## src/rtl/bch1572_serial_encoder.sv

```systemverilog
// Serial BCH(15,7) encoder: captures a 7-bit message and emits {msg, parity} MSB first, one bit per ser transfer.
// Latency: first bit valid the cycle after capture; back-to-back words with no gap. Backpressure: ser_ready low freezes all state.
module bch1572_serial_encoder #(
    parameter int CNT_W = 16
) (
    input  logic             clk,
    input  logic             rst_n,
    input  logic [6:0]       in_data,
    input  logic             in_valid,
    output logic             in_ready,
    output logic             ser_bit,
    output logic             ser_valid,
    input  logic             ser_ready,
    output logic             ser_sof,
    output logic             ser_eof,
    output logic [CNT_W-1:0] word_count
);

    typedef enum logic [1:0] {
        S_IDLE   = 2'd0,
        S_DATA   = 2'd1,
        S_PARITY = 2'd2
    } state_t;

    state_t           state_q, state_d;
    logic [3:0]       cnt_q, cnt_d;
    logic [6:0]       msg_q, msg_d;
    logic [7:0]       par_q, par_d;
    logic [CNT_W-1:0] wc_q, wc_d;
    logic             live_q;
    logic             xfer;
    logic             hs;
    logic             fb;

    assign ser_valid  = (state_q != S_IDLE);
    assign ser_bit    = (state_q == S_DATA)   ? msg_q[6] :
                        (state_q == S_PARITY) ? par_q[7] : 1'b0;
    assign ser_sof    = ser_valid && (cnt_q == 4'd0);
    assign ser_eof    = ser_valid && (cnt_q == 4'd14);
    assign word_count = wc_q;

    // live_q keeps in_ready low until the first edge after reset release
    assign in_ready = live_q && ((state_q == S_IDLE) ||
                      ((state_q == S_PARITY) && (cnt_q == 4'd14) && ser_ready));

    assign xfer = ser_valid && ser_ready;
    assign hs   = in_valid && in_ready;
    assign fb   = msg_q[6] ^ par_q[7];

    always_comb begin
        state_d = state_q;
        cnt_d   = cnt_q;
        msg_d   = msg_q;
        par_d   = par_q;
        wc_d    = wc_q;
        case (state_q)
            S_IDLE: begin
                if (hs) begin
                    msg_d   = in_data;
                    par_d   = 8'h00;
                    cnt_d   = 4'd0;
                    state_d = S_DATA;
                end
            end
            S_DATA: begin
                if (xfer) begin
                    par_d = {par_q[6:0], 1'b0} ^ (fb ? 8'hD1 : 8'h00);
                    msg_d = {msg_q[5:0], 1'b0};
                    cnt_d = cnt_q + 4'd1;
                    if (cnt_q == 4'd6) begin
                        state_d = S_PARITY;
                    end
                end
            end
            S_PARITY: begin
                if (xfer) begin
                    par_d = {par_q[6:0], 1'b0};
                    cnt_d = cnt_q + 4'd1;
                    if (cnt_q == 4'd14) begin
                        wc_d    = wc_q + {{(CNT_W-1){1'b0}}, 1'b1};
                        cnt_d   = 4'd0;
                        state_d = S_IDLE;
                        if (hs) begin
                            msg_d   = in_data;
                            par_d   = 8'h00;
                            state_d = S_DATA;
                        end
                    end
                end
            end
            default: begin
                state_d = S_IDLE;
                cnt_d   = 4'd0;
            end
        endcase
    end

    always_ff @(posedge clk or negedge rst_n) begin
        if (!rst_n) begin
            state_q <= S_IDLE;
            cnt_q   <= 4'd0;
            msg_q   <= 7'd0;
            par_q   <= 8'd0;
            wc_q    <= '0;
            live_q  <= 1'b0;
        end else begin
            state_q <= state_d;
            cnt_q   <= cnt_d;
            msg_q   <= msg_d;
            par_q   <= par_d;
            wc_q    <= wc_d;
            live_q  <= 1'b1;
        end
    end

endmodule

```

## config.mk

```make
export PLATFORM = asap7
export DESIGN_NAME = bch1572_serial_encoder
export DESIGN_NICKNAME = d
export VERILOG_FILES = /design/src/rtl/bch1572_serial_encoder.sv
export SDC_FILE = /design/constraint.sdc
export NUM_CORES = 1
export LEC_CHECK = 0
export BUFFER_PORTS_ARGS = -buffer_cell BUFx2_ASAP7_75t_R
export CAP_MARGIN = 10
export CORE_MARGIN = 2
export CORE_UTILIZATION = 40
export CORNER = WC
export DETAILED_ROUTE_END_ITERATION = 10
export PLACE_DENSITY = 0.62
export SYNTH_ARGS = -nofsm -noshare
export SYNTH_HDL_FRONTEND = slang
export SYNTH_SLANG_ARGS = --single-unit
```

## constraint.sdc

```tcl
# times in ps, capacitances in fF
create_clock -name clk -period 565 [get_ports clk]
set_input_delay 56.5 -clock clk [delete_from_list [all_inputs] [get_ports clk]]
set_output_delay 56.5 -clock clk [all_outputs]
set_load 5 [all_outputs]
```

# --- After elaboration in Yosys (flattened, before gate mapping) ---
# Index checks and enable logic that the tools add are counted.
word_totals:
  regBits: 38
  input_bits: 11
  out_inout_bits: 21
  word_cells: 62
op_classes:
  add_sub_neg: 2
  eq_ne: 9
  mux: 26
  bitwise_logic: 2
  n_reduce_logical: 17
op_table:
  columns: ["cell", "count"]
  rows:
  - ["8-bit two-way mux", 6]
  - ["7-bit two-way mux", 4]
  - ["8-bit case mux with 3 select lines", 1]
  - ["7-bit case mux with 3 select lines", 1]
  - ["16-bit by 1-bit adder with 16-bit output (second input constant)", 1]
  - ["4-bit two-way mux", 4]
  - ["4-bit case mux with 3 select lines", 1]
  - ["2-bit two-way mux", 5]
  - ["2-bit != test (second input constant)", 4]
  - ["4-bit AND reduction", 2]
  - ["8-bit bitwise XOR", 1]
  - ["1-bit logical AND", 7]
  - ["2-bit case mux with 3 select lines", 1]
  - ["3-bit AND reduction", 2]
  - ["5-bit AND reduction", 1]
  - ["4-bit by 1-bit adder with 4-bit output (second input constant)", 1]
  - ["4-bit by 3-bit == test with 1-bit output (second input constant)", 1]
  - ["4-bit == test (second input constant)", 1]
  - ["4-bit logical NOT", 1]
  - ["1-bit two-way mux", 3]
  - ["3-bit nonzero test", 1]
  - ["2-bit by 1-bit == test with 1-bit output (second input constant)", 1]
  - ["2-bit == test (second input constant)", 1]
  - ["2-bit logical NOT", 1]
  - ["other kinds (4)", 4]

# --- Depth between registers and ports, before layout ---
# Gate-level depths: netlist of run 1.
logic_depth:
  ltp_word: 10
  mapped_depth: 7
  ltp_nobuf: 5

# --- Worst setup path before layout of run 1 ---
# OpenSTA, ideal clock, no wires.
synth_timing:
  path_kind: "register to register"
  startpoint: "register cnt_q[0]"
  endpoint: "register wc_q[9], in the netlist word_count[9]"
  setup_time_ps: 34.8
  arrival_ps: 406.2
  required_time_ps: 530.2
  slack_ps: 124.0
  path_stages_with_launch: 7
  n_path_buf: 1
  synth_period_minus_slack_ps: 441.0
  cell_sequence: "DFFASRHQNx1 > INVx2 > OR5x1 > OR4x1 > BUFx6f > OR3x1 > XNOR2x2"
synth_between:
  elab_chain_len: 2
synth_rtl:
  columns: ["item", "line", "source"]
  rows:
  - ["start, declared", "26", "logic [3:0] cnt_q, cnt_d;"]
  - ["start signal, assigned", "108", "cnt_q <= cnt_d;"]
  - ["4-bit == test", "79", "if (cnt_q == 4'd14) begin"]
  - ["3-bit AND reduction (no line)", null, null]
  - ["end signal, assigned", "111", "wc_q <= wc_d;"]
  - ["end, declared", "29", "logic [CNT_W-1:0] wc_q, wc_d;"]
# Every way passes these cells.
# A chain may end at the register's enable or synchronous reset.

# --- Worst setup path in the final report of run 1 ---
layout_timing:
  startpoint: "register cnt_q[1]"
  endpoint: "output in_ready"
layout_between:
  elab_chain_len: 5
layout_rtl:
  columns: ["item", "line", "source"]
  rows:
  - ["4-bit == test", "44", "((state_q == S_PARITY) && (cnt_q == 4'd14) && ser_ready));"]
  - ["1-bit logical AND (2 in a row)", "44", null]
  - ["1-bit logical OR", "43", "assign in_ready = live_q && ((state_q == S_IDLE) ||"]
  - ["1-bit logical AND", "43", null]
  - ["end, declared", "10", "output logic in_ready,"]
# Every way passes these cells.

==> flow_summary.toml, run 1 <==
[timing]
fin_crit_ps = 482
hold_violations = 0
tightest_slew_ps = 160
finalSetupTns_ps = 0
post-route-period-util_pct = 85.4
fmax_mhz = 2070
finalSetupViolCount = 0
fin_skew_ps = 10.7
rsz0062_at_grt = "false"
slew_violations = 0
maxSlewHeadroom_pct = 49.9

[yosys]
synth_seq_area_share_pct = 47.1
yosys_warnings = 1
syn_area_per_cell_um2 = 0.147
yosysTopAreaCellShare_pct = 47.1
ys_ff_latch = 38
synthCells = 208
synth-main-ff-cell = "DFFASRHQNx1"
synthesis.area_um2 = 30.6
synthDistinctLibCells = 31
yosysMostFrequentCell = "DFFASRHQNx1"
yosysTopAreaCell = "DFFASRHQNx1"
async_flop_share_pct = 100
synthTopCellsByCount = "DFFASRHQNx1 (38), INVx1 (27), OR3x1 (19)"
synth.area.top_cells = "DFFASRHQNx1 (47%), XNOR2x2 (6.8%), OR3x1 (5.4%), NAND2x1 (4.0%), INVx1 (3.9%)"

[die]
core_area_um2 = 72.3
rows = 31
die_h_um = 12.7
start_util_pct = 42.3
pin_count = 32
die-area_um2 = 162
die_width_um = 12.7

[critical_path]
crit_type = "flop to primary output"
reg2reg_to = "word_count[12]$_DFFE_PN0P_"
cpMostUsedCell = "BUFx2"
crit_path_start = "cnt_q[1]$_DFFE_PN0P_"
rr_worst_depth = 5
slowest_delay_ps = 104
cp-end-kind = "primary output"
arrival_ps = 426
rrSetupSlack_ps = 84
rr_startpoint = "cnt_q[0]$_DFFE_PN0P_"
crit_chain = "BUFx2 -> NOR2x1 -> AND4x1 -> OA211x2 -> BUFx2"
crit_fanout = 8
startpoint_type = "flop"
required_ps = 508
crit_path_top_delay_cell = "DFFASRHQNx1"

[drt]
post_drt_wl_per_cell_um = 1.57
vias_per_cell = 6.00
drc = 0
drtAntennaViolNets = 0
first_pass_iters = 3
drt_iter0_drc = 65
totalWireLength_um = 533
vias = 2034

[clock_tree]
h-tree-depth = 2
cts-resized-gates = 0
clk_pin_slew_ps = 65
insertion_delay_ps = 83
cts.path.max_buffers = 2
clock-sinks = 38
cts_root_buf = "BUFx2"
cts_buffers = 5
cts_tree = "done"

[grt]
grt_first_pass_wirelength_um = 902
grt_max_degree = 25
first_global_vias = 1886
track_usage_pct = 4.20
overflow = 0

[layout]
fillers = 409
synthToLayoutAreaGrowth_pct = 18.3
num_antenna_cells = 0
nets = 287
drive_above_1_share_pct = 30.3

[status]
status = "finished, final reports clean"

[power_and_ir_drop]
seq_power_share_pct = 38.4
total_power_w = 0.000235
p_int_w = 0.000134
sw_frac_of_total_pct = 42.7
p_sw_w = 0.000100
power_density_nw_per_um2 = 6500
vdd_ir_drop_max_uv = 1370
pwr-share-clk_pct = 13.6
p_leak_nw = 311
comb_power_share_pct = 47.9

[worst_hold_path]
hold_path.class = "input pin to asynchronous set/reset pin"

[place]
gp_congestion = 0.527
hpwl_um = 417
portBuffers = 31

[job]
drv_cap = 0
cells by family (layout without fill, tap and decap cells):
logic type	after synthesis	in the layout	share of synthesized area (%)
compound gates	43	43	15.8
xor+xnor	17	17	9.06
buf+inv	42	73	7.91
flops	38	38	47.1
other cells	1	39	0.143
simple gates	67	67	20.0
registers in the layout, indices dropped and copies added, names as in the netlist:
register	flops
live_q	1
msg_q	7
state_q	2
cnt_q	4
par_q	8
word_count	16
worst max-delay path by stage:
stage                                 end  slack [ps]  cells after the start
2_1_floorplan   word_count[9]$_DFFE_PN0P_         124                      6
3_3_place_gp   word_count[12]$_DFFE_PN0P_          99                      5
3_5_place_dp    word_count[9]$_DFFE_PN0P_          94                      5
4_1_cts                          in_ready          77                      5
5_1_grt                          in_ready          59                      5
6_report                         in_ready          83                      5
critical path, delay by kind of cell, from the launching register on:
| family | cells | cell delay (ps) |
|---|---|---|
| DFF | 1 | 104 |
| AOI/OAI and AO/OA | 1 | 52 |
| buffers and inverters | 2 | 95 |
| and+or+nand+nor | 2 | 94 |
stage by stage:
stage | cell area [µm²] | hold slack, ps | util [%] | setup slack [ps] | std cells
2_1_floorplan | 32.3 | 28.3 | - | 124 | 246
3_3_place_gp | 35.4 | 82.1 | 49.0 | 99.0 | 329
3_5_place_dp | 35.4 | 82.4 | 49.0 | 94.5 | 329
4_1_cts | 36.2 | 9.76 | 50.0 | 76.8 | 339
5_1_grt | 36.2 | 5.58 | 50.0 | 58.9 | 339
6_report | 36.2 | 7.21 | 50.0 | 82.6 | 339
layout make-up:
cell class	instances	area (µm²)	share of cell area [%]
flip-flops and latches	38	14.4	39.8
multi-input cells	127	13.7	37.9
repair buffers	36	2.62	7.26
well taps	62	1.81	5.00
tie cells	39	1.71	4.72
inverters	29	1.30	3.59
clock buffers	5	0.365	1.01
clock inverters	3	0.248	0.685
per-layer routing:
metal	GRT usage (%)	routed length (µm)
M6	0	0
M4	2.17	42
M5	1.53	25
M7	0	0
M2	9.29	209
M3	7.69	256
power by group through the flow:
stage	registers [W]	clock network (W)	logic [W]
6_report	0.0000904	0.0000320	0.000113
4_1_cts	0.0000905	0.0000325	0.000113
3_5_place_dp	0.0000922	0	0.000113
5_1_grt	0.0000921	0.0000346	0.000119
3_3_place_gp	0.0000921	0	0.000113
2_1_floorplan	0.0000882	0	0.000107
cells in the final DEF, fill, tap and decap left out, drive strengths merged, types with 9 or more instances in the layout:
cell and count:
BUF 41, TIEHI 39, DFFASRHQN 38, INV 32
OR3 19, XNOR2 16, NAND2 14, AO21 9
OA21 9, OAI21 9
timing repair:
| action | 4_1_cts | 5_1_grt |
|---|---|---|
| endpoints found under the hold margin | 24 | 0 |
| setup buffers | 0 | 0 |
| hold buffers | 2 | 0 |
| endpoints found under the setup margin | 0 | 0 |
No activity file was read; power rests on OpenSTA's default activity.
==> inputs of run 2 (changes only) <==
==> constraint.sdc (replaced) <==
# times in ps, capacitances in fF
create_clock -name clk -period 565 [get_ports clk]
set_input_delay 28.25 -clock clk [delete_from_list [all_inputs] [get_ports clk]]
set_output_delay 28.25 -clock clk [all_outputs]
set_load 5 [all_outputs]
==> run 2 against run 1 <==
Die area unchanged. Flip-flop and latch count unchanged. Critical path type unchanged. Clock power increased by 23%. Register-to-register slack about the same. Via count increased by 1.3%. Highest routed layer unchanged. Largest cell class unchanged. Global-route usage increased by 0.15 points.
==> flow_summary.toml, run 2 (synthesized netlist as in run 1, its figures left out) <==
[die]
die_h_um = 12.7
start_util_pct = 42.3
rows = 31
die_width_um = 12.7
core_area_um2 = 72.3
die-area_um2 = 162
pin_count = 32

[timing]
hold_violations = 0
finalSetupTns_ps = 0
fin_crit_ps = 488
fmax_mhz = 2050
maxSlewHeadroom_pct = 29.9
finalHoldWorstSlack_ps = 6.02
fin_skew_ps = 8.07
post-route-period-util_pct = 86.4
slew_violations = 0
tightest_slew_ps = 224
rsz0062_at_grt = "false"
finalSetupViolCount = 0

[clock_tree]
insertion_delay_ps = 80
cts.path.max_buffers = 2
h-tree-depth = 2
cts_root_buf = "BUFx2"
cts_buffers = 5
postCtsSetupBuffers = 0
cts_tree = "done"
clk_pin_slew_ps = 55
clock-sinks = 38

[critical_path]
startpoint_type = "flop"
rr_startpoint = "cnt_q[0]$_DFFE_PN0P_"
crit_path_start = "state_q[0]$_DFFE_PN0P_"
cp-end-kind = "primary output"
arrival_ps = 460
required_ps = 537
crit_fanout = 15
crit_type = "flop to primary output"

[grt]
first_global_vias = 1935
grt_first_pass_wirelength_um = 934
overflow = 0
track_usage_pct = 4.35
grt_max_degree = 22

[power_and_ir_drop]
pwr-share-clk_pct = 16.1
sw_frac_of_total_pct = 40.9
comb_power_share_pct = 46.9
p_leak_nw = 324
p_sw_w = 0.0000996
vdd_ir_drop_max_uv = 1470
seq_power_share_pct = 36.9
p_int_w = 0.000144
power_density_nw_per_um2 = 6580

[layout]
final_common_cell = "BUFx2"
most-common-layout-cells = "BUFx2 (50), TIEHIx1 (39), DFFASRHQNx1 (38)"
synthToLayoutAreaGrowth_pct = 21.1
num_antenna_cells = 0
nets = 296
final_area_um2 = 37.0
drive_above_1_share_pct = 32.5
largest_register_ffs = 16

[place]
dpl-instance-area_um2 = 35.4
gp_congestion = 0.530
portBuffers = 31
hpwl_um = 423

[drt]
post_drt_wl_per_cell_um = 1.61
drt-m2-wl_um = 220
drtAntennaViolNets = 0
drt_iter0_drc = 54
vias_per_cell = 5.92
drc = 0
totalWireLength_um = 559
first_pass_iters = 2
wl_m4_um = 48
m3_length_um = 265
vias = 2061

[job]
drv_cap = 0

[status]
status = "finished, final reports clean"

[worst_hold_path]
hold_path.class = "input pin to flop"
hold_start = "ser_ready"
-- run 2: worst max-delay path, stage by stage (launching register included) --
cell	delay [ps]
DFFASRHQNx1	132
INVx1	41
NAND2x1	113
OAI22x1	40
BUFx2	53
-- run 2: stage by stage --
stage | worst slack (ps) | total power, W | cells | utilization (%)
finish | 76.8 | 0.000244 | 348 | 51.2
global route | 52.8 | 0.000254 | 348 | 51.2
CTS | 74.9 | 0.000245 | 347 | 51.1
detailed placement | 93.4 | 0.000205 | 329 | 49.0
global placement | 99.4 | 0.000204 | 329 | 49.0
floorplan | 124 | 0.000195 | 246 | -
-- run 2: per-layer routing --
| metal | track usage, % | part of all wire, % |
|---|---|---|
| M3 | 8.23 | 47 |
| M5 | 1.61 | 4.3 |
| M2 | 9.31 | 39 |
| M4 | 2.22 | 8.6 |
| M7 | 0 | 0 |
| M6 | 0 | 0 |
-- run 2: cell type report --
class / count / area, µm²
clock buffer: 7 / 0.744
clock inverter: 1 / 0.0875
fill: 388 / 35.3
inverter: 29 / 1.30
multi-input combinational: 127 / 13.7
sequential: 38 / 14.4
tap: 62 / 1.81
tie: 39 / 1.71
timing repair buffer: 45 / 3.28
-- run 2: what timing repair did --
item,4_1_cts,5_1_grt
gates resized for setup,0,0
hold buffers,10,1
hold endpoints to repair,24,2
-- run 2: worst paths after layout --
| path | to | slack, ps | depth (start not counted) |
|---|---|---|---|
| min in group asynchronous | msg_q[2]$_DFFE_PN0P_ | 25 | 4 |
| max in group asynchronous | cnt_q[2]$_DFFE_PN0P_ | 489 | 4 |
| worst max register to register | word_count[12]$_DFFE_PN0P_ | 85 | 5 |
| worst min-delay path | cnt_q[0]$_DFFE_PN0P_ | 6 | 3 |
| worst max-delay path | ser_bit | 77 | 4 |
| worst min register to register | par_q[0]$_DFFE_PN0P_ | 81 | 1 |
-- run 2: power by group through the flow --
stage | Combinational (W) | Clock (W) | Sequential, W
final | 0.000114 | 0.0000393 | 0.0000900
after global routing | 0.000121 | 0.0000422 | 0.0000913
after floorplan | 0.000107 | 0 | 0.0000882
after CTS | 0.000115 | 0.0000403 | 0.0000900
after detailed placement | 0.000113 | 0 | 0.0000917
after global placement | 0.000113 | 0 | 0.0000916
==> inputs of run 3 (changes only) <==
--- a/config.mk
+++ b/config.mk
@@ -8,10 +8,10 @@
 export BUFFER_PORTS_ARGS = -buffer_cell BUFx2_ASAP7_75t_R
 export CAP_MARGIN = 10
 export CORE_MARGIN = 2
-export CORE_UTILIZATION = 40
+export CORE_UTILIZATION = 55
 export CORNER = WC
 export DETAILED_ROUTE_END_ITERATION = 10
-export PLACE_DENSITY = 0.62
+export PLACE_DENSITY = 0.79
 export SYNTH_ARGS = -nofsm -noshare
 export SYNTH_HDL_FRONTEND = slang
 export SYNTH_SLANG_ARGS = --single-unit
==> run 3 against run 2 <==
Clock power hardly changed. Clock-buffer cell count did not move. Core utilization is 16 points higher. First-iteration DRC count grew 9.3%. Cell area down 1.4%.
==> flow_summary.toml, run 3 (synthesized netlist as in run 1, its figures left out) <==
[power_and_ir_drop]
p_leak_nw = 321
pwr-share-clk_pct = 16.2
p_int_w = 0.000143
power_density_nw_per_um2 = 6640
p_sw_w = 0.0000992
sw_frac_of_total_pct = 40.9
seq_power_share_pct = 37.6
vdd_ir_drop_max_uv = 1640
comb_power_share_pct = 46.1

[die]
core_area_um2 = 53.9
die_width_um = 11.5
pin_count = 32
die-area_um2 = 131
die_h_um = 11.5
start_util_pct = 56.7
rows = 27

[drt]
totalWireLength_um = 528
drc = 0
vias = 2064
first_pass_iters = 2
drt_iter0_drc = 59
vias_per_cell = 6.14
post_drt_wl_per_cell_um = 1.57
drtAntennaViolNets = 0

[worst_hold_path]
whs_path_depth = 3
hold_path.class = "input pin to flop"
hold_start = "ser_ready"
worstHoldEndpoint = "cnt_q[0]$_DFFE_PN0P_"

[layout]
largest_register_ffs = 16
utilization_pct = 67.7
nets = 292
finalNonFillerCells = 336
drive_above_1_share_pct = 31.6
most-common-layout-cells = "BUFx2 (46), TIEHIx1 (39), DFFASRHQNx1 (38)"
num_antenna_cells = 0
synthToLayoutAreaGrowth_pct = 19.4
final_common_cell = "BUFx2"

[critical_path]
rr_worst_depth = 5
cp-end-kind = "primary output"
crit_family = "flip-flops"
startpoint_type = "flop"
crit_fanout = 15
path_buf_inv = 2
required_ps = 537
crit_path_start = "state_q[1]$_DFFE_PN0P_"
reg2reg_to = "word_count[9]$_DFFE_PN0P_"
arrival_ps = 468
cpMostUsedCell = "BUFx2"
crit_path_top_delay_cell = "DFFASRHQNx1"
rr_startpoint = "cnt_q[0]$_DFFE_PN0P_"
crit_chain = "BUFx2 -> NAND2x1 -> OAI22x1 -> BUFx2"
rrSetupSlack_ps = 87
slowest_delay_ps = 131
crit_type = "flop to primary output"

[timing]
finalSetupTns_ps = 0
fmax_mhz = 2010
post-route-period-util_pct = 87.9
rsz0062_at_grt = "false"
maxSlewHeadroom_pct = 21.6
finalSetupViolCount = 0
fin_crit_ps = 497
slew_violations = 0
tightest_slew_ps = 251
fin_skew_ps = 8.94
hold_violations = 0

[place]
gp_congestion = 0.536
dp.cells = 319
portBuffers = 31
hpwl_um = 403

[clock_tree]
h-tree-depth = 2
cts-resized-gates = 0
cts_buffers = 5
cts_tree = "done"
cts.path.max_buffers = 2
cts_root_buf = "BUFx2"
clk_pin_slew_ps = 57
insertion_delay_ps = 79
clock-sinks = 38

[grt]
grt_max_degree = 39
first_global_vias = 1889
track_usage_pct = 5.01
grt_first_pass_wirelength_um = 883
overflow = 0

[job]
drv_cap = 0

[status]
status = "finished, final reports clean"
[run 3: cell types whose count changed in the layout (fill, tap and decap cells not counted), sizes merged]
cell	delta
BUF	-4
[run 3: what timing repair did]
item                      4_1_cts  5_1_grt
setup buffers                   0        0
hold buffers                    9        0
hold endpoints to repair       45        0
[run 3: tightest hold or removal path, cell delays in order]
cell and delay [ps]:
BUFx2 31, OAI21x1 23, AO21x1 33
[run 3: stage by stage]
step / cell area, µm² / power, W / worst slack (ps) / hold slack, ps
after floorplan: 32.3 / 0.000195 / 124 / 0.00219
after CTS: 36.5 / 0.000243 / 67.1 / 5.10
after global routing: 36.5 / 0.000252 / 47.0 / 2.71
after global placement: 35.0 / 0.000203 / 102 / 67.5
final: 36.5 / 0.000243 / 68.4 / 8.02
after detailed placement: 35.0 / 0.000204 / 93.6 / 68.0
[run 3: layer usage]
metal	routed length, µm	GRT usage, %	up-vias	share of wire (%)
M1	-	-	792	-
M2	195	10.8	1151	37
M3	265	9.93	101	50
M4	48	1.88	20	9.1
M5	19	1.81	0	3.6
M6	0	0	0	0
M7	0	0	-	0
[run 3: worst max path at each step]
| stage | to | slack, ps | depth (start not counted) |
|---|---|---|---|
| floorplan | word_count[9]$_DFFE_PN0P_ | 124 | 6 |
| global placement | word_count[9]$_DFFE_PN0P_ | 102 | 5 |
| detailed placement | word_count[12]$_DFFE_PN0P_ | 94 | 5 |
| CTS | ser_bit | 67 | 4 |
| global route | ser_bit | 47 | 4 |
| finish | ser_bit | 68 | 4 |
[run 3: layout make-up]
type,instances,area [µm²]
clock buffer,7,0.744
clock inverter,1,0.0875
fill,295,17.4
inverter,29,1.30
multi-input combinational,127,13.7
sequential,38,14.4
tap,54,1.57
tie,39,1.71
timing repair buffer,41,2.99
[run 3: power by group through the flow]
stage,Sequential [W],Combinational [W],Clock (W)
after global routing,0.0000928,0.000117,0.0000418
after floorplan,0.0000882,0.000107,0
final,0.0000913,0.000112,0.0000394
after detailed placement,0.0000932,0.000111,0
after CTS,0.0000914,0.000112,0.0000396
after global placement,0.0000927,0.000110,0
